`src/rtl/mem_sweep_reader_if.sv`:
```
// Bus bundle for mem_sweep_reader: sweep control, memory read port and output stream.
interface mem_sweep_reader_if #(
    parameter int WID_MEM = 1
);
    logic               start;
    logic [6:0]         first_addr;
    logic [6:0]         last_addr;
    logic [6:0]         raddr;
    logic [WID_MEM-1:0] mem_dout;
    logic               m_valid;
    logic               m_ready;
    logic [WID_MEM-1:0] m_data;
    logic [6:0]         m_addr;
    logic               m_last;
    logic               busy;
    logic               done;

    modport master (
        input  start, first_addr, last_addr, mem_dout, m_ready,
        output raddr, m_valid, m_data, m_addr, m_last, busy, done
    );

    modport slave (
        output start, first_addr, last_addr, mem_dout, m_ready,
        input  raddr, m_valid, m_data, m_addr, m_last, busy, done
    );
endinterface

```
`src/rtl/mem_sweep_reader.sv`:
```
// Sweeps a synchronous-read memory from first_addr to last_addr (with wrap) and
// streams {data, addr, last} through a 2-entry FIFO with valid/ready backpressure.
module mem_sweep_reader #(
    parameter int WID_MEM   = 1,
    parameter int DEPTH_MEM = 128
) (
    input logic               clk,
    input logic               reset,
    mem_sweep_reader_if.master bus
);

    typedef enum logic [1:0] {S_IDLE, S_RUN, S_DRAIN} state_t;

    state_t             state_q, state_d;
    logic [6:0]         raddr_q, raddr_d;
    logic [6:0]         last_q, last_d;
    logic               pend_q, pend_d;
    logic [6:0]         pend_addr_q, pend_addr_d;
    logic               pend_last_q, pend_last_d;
    logic [1:0]         cnt_q, cnt_d;
    logic [WID_MEM-1:0] data0_q, data0_d, data1_q, data1_d;
    logic [6:0]         addr0_q, addr0_d, addr1_q, addr1_d;
    logic               last0_q, last0_d, last1_q, last1_d;
    logic               done_q, done_d;

    logic       pop;
    logic       issue_en;
    logic       at_last;
    logic [2:0] occ_after;
    logic [1:0] wr_idx;

    assign pop     = (cnt_q != 2'd0) && bus.m_ready;
    assign at_last = (raddr_q == last_q);
    // Slots that will be committed after this cycle: FIFO entries plus the word in flight.
    assign occ_after = {1'b0, cnt_q} + {2'b00, pend_q} - {2'b00, pop};

    always_ff @(posedge clk or negedge reset) begin
        if (!reset) state_q <= S_IDLE;
        else        state_q <= state_d;
    end

    always_comb begin
        state_d = state_q;
        case (state_q)
            S_IDLE:  if (bus.start)          state_d = S_RUN;
            S_RUN:   if (issue_en && at_last) state_d = S_DRAIN;
            S_DRAIN: if (pop && last0_q)      state_d = S_IDLE;
            default: state_d = S_IDLE;
        endcase
    end

    always_comb begin
        issue_en = (state_q == S_RUN) && (occ_after < 3'd2);
        done_d   = (state_q == S_DRAIN) && pop && last0_q;
    end

    always_comb begin
        raddr_d     = raddr_q;
        last_d      = last_q;
        if (state_q == S_IDLE && bus.start) begin
            raddr_d = bus.first_addr;
            last_d  = bus.last_addr;
        end else if (issue_en && !at_last) begin
            raddr_d = (raddr_q == 7'(DEPTH_MEM - 1)) ? 7'd0 : raddr_q + 7'd1;
        end
        pend_d      = issue_en;
        pend_addr_d = raddr_q;
        pend_last_d = at_last;
    end

    always_comb begin
        data0_d = data0_q; addr0_d = addr0_q; last0_d = last0_q;
        data1_d = data1_q; addr1_d = addr1_q; last1_d = last1_q;
        if (pop) begin
            data0_d = data1_q; addr0_d = addr1_q; last0_d = last1_q;
        end
        // The returned word lands behind whatever survives this cycle's pop.
        wr_idx = cnt_q - {1'b0, pop};
        if (pend_q) begin
            if (wr_idx == 2'd0) begin
                data0_d = bus.mem_dout; addr0_d = pend_addr_q; last0_d = pend_last_q;
            end else begin
                data1_d = bus.mem_dout; addr1_d = pend_addr_q; last1_d = pend_last_q;
            end
        end
        cnt_d = cnt_q + {1'b0, pend_q} - {1'b0, pop};
    end

    always_ff @(posedge clk or negedge reset) begin
        if (!reset) begin
            raddr_q     <= '0;
            last_q      <= '0;
            pend_q      <= 1'b0;
            pend_addr_q <= '0;
            pend_last_q <= 1'b0;
            cnt_q       <= '0;
            data0_q     <= '0;
            addr0_q     <= '0;
            last0_q     <= 1'b0;
            data1_q     <= '0;
            addr1_q     <= '0;
            last1_q     <= 1'b0;
            done_q      <= 1'b0;
        end else begin
            raddr_q     <= raddr_d;
            last_q      <= last_d;
            pend_q      <= pend_d;
            pend_addr_q <= pend_addr_d;
            pend_last_q <= pend_last_d;
            cnt_q       <= cnt_d;
            data0_q     <= data0_d;
            addr0_q     <= addr0_d;
            last0_q     <= last0_d;
            data1_q     <= data1_d;
            addr1_q     <= addr1_d;
            last1_q     <= last1_d;
            done_q      <= done_d;
        end
    end

    assign bus.raddr   = raddr_q;
    assign bus.m_valid = (cnt_q != 2'd0);
    assign bus.m_data  = data0_q;
    assign bus.m_addr  = addr0_q;
    assign bus.m_last  = last0_q && (cnt_q != 2'd0);
    assign bus.busy    = (state_q != S_IDLE);
    assign bus.done    = done_q;

endmodule

```
`src/flat_wrapper.sv`:
```
// flat-port wrapper written by rule: the top's interface ports become plain ports
module mem_sweep_reader_flat 
#(
    parameter int WID_MEM   = 1,
    parameter int DEPTH_MEM = 128
)
  (clk, reset, bus_start, bus_first_addr, bus_last_addr, bus_mem_dout, bus_m_ready, bus_raddr, bus_m_valid, bus_m_data, bus_m_addr, bus_m_last, bus_busy, bus_done);
  mem_sweep_reader_if #(.WID_MEM(WID_MEM)) bus_i ();
  input logic clk;
  input logic reset;
  input wire logic [$bits(bus_i.start)-1:0] bus_start;
  input wire logic [$bits(bus_i.first_addr)-1:0] bus_first_addr;
  input wire logic [$bits(bus_i.last_addr)-1:0] bus_last_addr;
  input wire logic [$bits(bus_i.mem_dout)-1:0] bus_mem_dout;
  input wire logic [$bits(bus_i.m_ready)-1:0] bus_m_ready;
  output wire logic [$bits(bus_i.raddr)-1:0] bus_raddr;
  output wire logic [$bits(bus_i.m_valid)-1:0] bus_m_valid;
  output wire logic [$bits(bus_i.m_data)-1:0] bus_m_data;
  output wire logic [$bits(bus_i.m_addr)-1:0] bus_m_addr;
  output wire logic [$bits(bus_i.m_last)-1:0] bus_m_last;
  output wire logic [$bits(bus_i.busy)-1:0] bus_busy;
  output wire logic [$bits(bus_i.done)-1:0] bus_done;
  assign bus_i.start = bus_start;
  assign bus_i.first_addr = bus_first_addr;
  assign bus_i.last_addr = bus_last_addr;
  assign bus_i.mem_dout = bus_mem_dout;
  assign bus_i.m_ready = bus_m_ready;
  assign bus_raddr = bus_i.raddr;
  assign bus_m_valid = bus_i.m_valid;
  assign bus_m_data = bus_i.m_data;
  assign bus_m_addr = bus_i.m_addr;
  assign bus_m_last = bus_i.m_last;
  assign bus_busy = bus_i.busy;
  assign bus_done = bus_i.done;
  mem_sweep_reader #(.WID_MEM(WID_MEM), .DEPTH_MEM(DEPTH_MEM)) u_core (.clk(clk), .reset(reset), .bus(bus_i));
endmodule
```
`config.mk`:
```
export PLATFORM = ihp-sg13g2
export DESIGN_NAME = mem_sweep_reader_flat
export DESIGN_NICKNAME = d
export VERILOG_FILES = /design/src/rtl/mem_sweep_reader_if.sv /design/src/rtl/mem_sweep_reader.sv /design/src/flat_wrapper.sv
export SDC_FILE = /design/constraint.sdc
export NUM_CORES = 1
export LEC_CHECK = 0
export ABC_AREA = 0
export BUFFER_PORTS_ARGS = -buffer_cell sg13g2_buf_2
export CORE_MARGIN = 24
export CORE_UTILIZATION = 61
export CTS_BUF_LIST = sg13g2_buf_8
export CTS_CLUSTER_SIZE = 4
export DETAILED_ROUTE_END_ITERATION = 10
export HOLD_SLACK_MARGIN = 0.05
export PLACE_DENSITY_LB_ADDON = 0.15
export REMOVE_ABC_BUFFERS = 1
export SKIP_CTS_REPAIR_TIMING = 1
export SYNTH_ARGS = -nofsm -noshare
export SYNTH_HDL_FRONTEND = slang
export SYNTH_SLANG_ARGS = --single-unit
```
`constraint.sdc`:
```
create_clock -name clk -period 3.2 [get_ports clk]
set_input_delay 0.16 -clock clk [delete_from_list [all_inputs] [get_ports clk]]
set_output_delay 0.16 -clock clk [all_outputs]
set_load 0.05 [all_outputs]
```
==> impl_metrics.toml <==
[grt]
grt_start_max_net_pins = 9
overflow = 0
grt_first_pass_wirelength_mm = 9.662
number_of_global_route_vias_before_repair = 1508
grt_util_all_layers_pct = 5.663
number_of_antenna_violations_at_the_first_check_in_global_routing = 0

[clocking]
cts_tree = "done"
cts_root_buffer = "sg13g2_buf_8"
max-clock-path-buffers = 2
cts_num_sinks = 46
cts.clk_slew.worst_paths_ns = 0.03
worstSkewPairLatency_ns = 0.17
clock_tree.htree_level_count = 3
cts_made_buffers = 9

[setup_path]
slowest_cell_delay_on_critical_path_ns = 0.31
critPathKind = "reg2reg"
critPathLaunchType = "flop"
worst_ep_required_time_ns = 3.25
crit_slowest_cell = "sg13g2_a221oi_1"
arrival_ns = 1.45
end_kind = "flop"
crit_path_cell_trace = "xor2_1 > nor4_1 > a221oi_1 > buf_1 > a21o_1 > nand3_1"
worst-path-max-fanout = 8

[timing]
fin_tns_setup_ns = 0
final.setup_skew_ns = 0.002154
hold_viol = 0
final_period_minus_worst_setup_slack_ns = 1.403
final_max_slew_viol_count = 0
worstMarginPinSlew_ns = 0.3260
unrepaired_setup_endpoints_after_global_routing = "false"
setup_viol_count_final = 0
share_of_the_cycle_needed_by_the_critical_path_after_routing_pct = 43.84
fmaxAchievable_mhz = 712.8
max-slew-margin-rel_pct = 87.00
number_of_max_fanout_violations_in_the_final_report = 0

[final_layout]
seqCellArea_um2 = 2253
drive_above_1_share_pct = 21.27
multi_input_area_um2 = 1419
antenna_cells = 0
area_growth_syn_to_layout_pct = 15.86
filler_cell_count = 254
nets = 240

[synthesis]
synth_largest_area_cell = "sg13g2_dfrbpq_1"
synthTopCellsByArea = "sg13g2_dfrbpq_1, sg13g2_mux2_1, sg13g2_nand2_1"
yosys_register_bits = 46
yosysSeqAreaShare_pct = 60.23
post_syn_area_um2 = 3741
mean_post_synth_cell_area_um2 = 22.40
yosys.cell_types.count = 25
synthesis.yosys.warnings = 1
top_area_cell_type_share_of_the_netlist_area_pct = 60.23
post_synth_inst_count = 167

[hold_path]
class_of_the_worst_hold_path = "in2reg"

[pwr]
pwr_density_cell_nw_per_um2 = 530.6
vdd_ir_drop_max_mv = 2.916
power_w = 0.002300
static_leakage_power_nw = 129.5

[die]
core_um2 = 5915
well_tap_count = 0
io_pins = 38
fp.dieW_um = 126.3
start_util_pct = 63.25
die_area_um2 = 15960
die_height_um = 126.3
placementRows = 20

[drt]
totalWireLength_mm = 6.213
antenna_violating_nets_post_route = 0
detailedRoute.firstPassIterationCount = 4
drcViolationCount = 0
detailroute.via_count = 1398
detail_route.wl_per_cell_um = 28.11
drt-vias-per-instance = 6.326
detail_route.iter0.violations = 60

[placed_design]
port_buffers = 37
detailedPlacementHpwl_mm = 4.916
gpl.final_weighted_congestion = 0.4939

[flow_run]
max-cap-violations = 0

[run_status]
run_status = "complete, no violations"
[Yosys cell counts, drive strengths merged]
cell type  count
o21ai          2
buf            6
nand3b         6
or2            1
nor3           2
dfrbpq        46
and3           1
a221oi         1
inv            3
nand2b         2
and4           1
and2           7
nor2           4
nor4           1
nand3         10
xnor2          2
nand2         17
a21oi          1
xor2           8
a21o           8
nor2b          3
mux2          35
[layer usage]
metal   up-vias  global-route usage (%)  routed length (um)
Metal4        0                       0                  86
Metal1      733                       -                   -
Metal2      657                   14.81                3413
Metal5        -                       0                   0
Metal3        8                   8.586                2712
[path summary, 6_finish.rpt]
path | from | to | slack (ns) | cells past startpoint
hold / removal | bus_first_addr[0] | u_core.bus.raddr[0]$_DFFE_PN0P_ | 0.16 | 3
setup reg to reg | u_core.bus.raddr[6]$_DFFE_PN0P_ | u_core.bus.raddr[2]$_DFFE_PN0P_ | 1.80 | 6
max in group asynchronous | reset | u_core.bus.m_addr[1]$_DFF_PN0_ | 2.46 | 3
hold reg to reg | u_core.bus.raddr[3]$_DFFE_PN0P_ | u_core.pend_addr_q[3]$_DFF_PN0_ | 0.27 | 0
min in group asynchronous | reset | u_core.pend_addr_q[5]$_DFF_PN0_ | 0.42 | 2
setup / recovery | u_core.bus.raddr[6]$_DFFE_PN0P_ | u_core.bus.raddr[2]$_DFFE_PN0P_ | 1.80 | 6
[cell families (layout without fill, tap and decap cells)]
family          count (synthesis)  count (layout)  share of synthesized area [%]
simple gates                   55              55                          13.19
flops                          46              46                          60.23
xor+xnor                       10              10                          3.880
mux                            35              35                          17.02
buf+inv                         9              63                          1.843
compound gates                 12              12                          3.831
[power breakdown]
part / switching, W / internal, W
logic: 0.000385 / 0.000352
registers: 0.000116 / 0.00111
clock network: 0.000133 / 0.000208
[cells in the final DEF, fill, tap and decap left out, drive strengths merged]
| master | instances |
|---|---|
| buf | 58 |
| dfrbpq | 46 |
| mux2 | 35 |
| nand2 | 17 |
| nand3 | 10 |
| a21o | 8 |
| xor2 | 8 |
| and2 | 7 |
| nand3b | 6 |
| inv | 5 |
| nor2 | 4 |
| nor2b | 3 |
| nand2b | 2 |
| xnor2 | 2 |
| nor3 | 2 |
| o21ai | 2 |
| or2 | 1 |
| and3 | 1 |
| a21oi | 1 |
| nor4 | 1 |
| and4 | 1 |
| a221oi | 1 |
[registers in the layout, summed over array words and instances (netlist names)]
signal              cells
u_core.last_q           7
u_core.state_q          2
u_core.bus.m_data       1
u_core.addr1_q          7
u_core.last1_q          1
u_core.last0_q          1
u_core.pend_q           1
u_core.data1_q          1
u_core.pend_addr_q      7
u_core.bus.m_addr       7
u_core.pend_last_q      1
u_core.cnt_q            2
u_core.bus.done         1
u_core.bus.raddr        7
[stage by stage]
| step | hold WS, ns | instance area (um^2) | instances | worst slack, ns | util (%) |
|---|---|---|---|---|---|
| after CTS | 0.1492 | 4335 | 221 | 1.823 | 73.28 |
| final | 0.1583 | 4335 | 221 | 1.797 | 73.28 |
| after floorplan | 0.2528 | 3689 | 161 | 1.713 | - |
| after global placement | 0.2572 | 4111 | 210 | 1.916 | 69.51 |
| after detailed placement | 0.2681 | 4111 | 210 | 1.827 | 69.51 |
| after global routing | 0.1538 | 4335 | 221 | 1.686 | 73.28 |
[layout make-up]
cell class	instances	share of cell area (%)
flip-flops and latches	46	51.99
inverters	3	0.3767
repair buffers	49	9.753
clock inverters	2	0.2512
clock buffers	9	4.897
multi-input cells	112	32.73
[critical path, delay by kind of cell (launching register included)]
kind	cells	cell delay, ns
AO/OA/AOI/OAI	2	0.47
flip-flops	1	0.25
buffers and inverters	1	0.25
AND/OR/NAND/NOR	2	0.17
XOR/XNOR	1	0.16
Note: power is estimated with default switching activity, not from simulation.
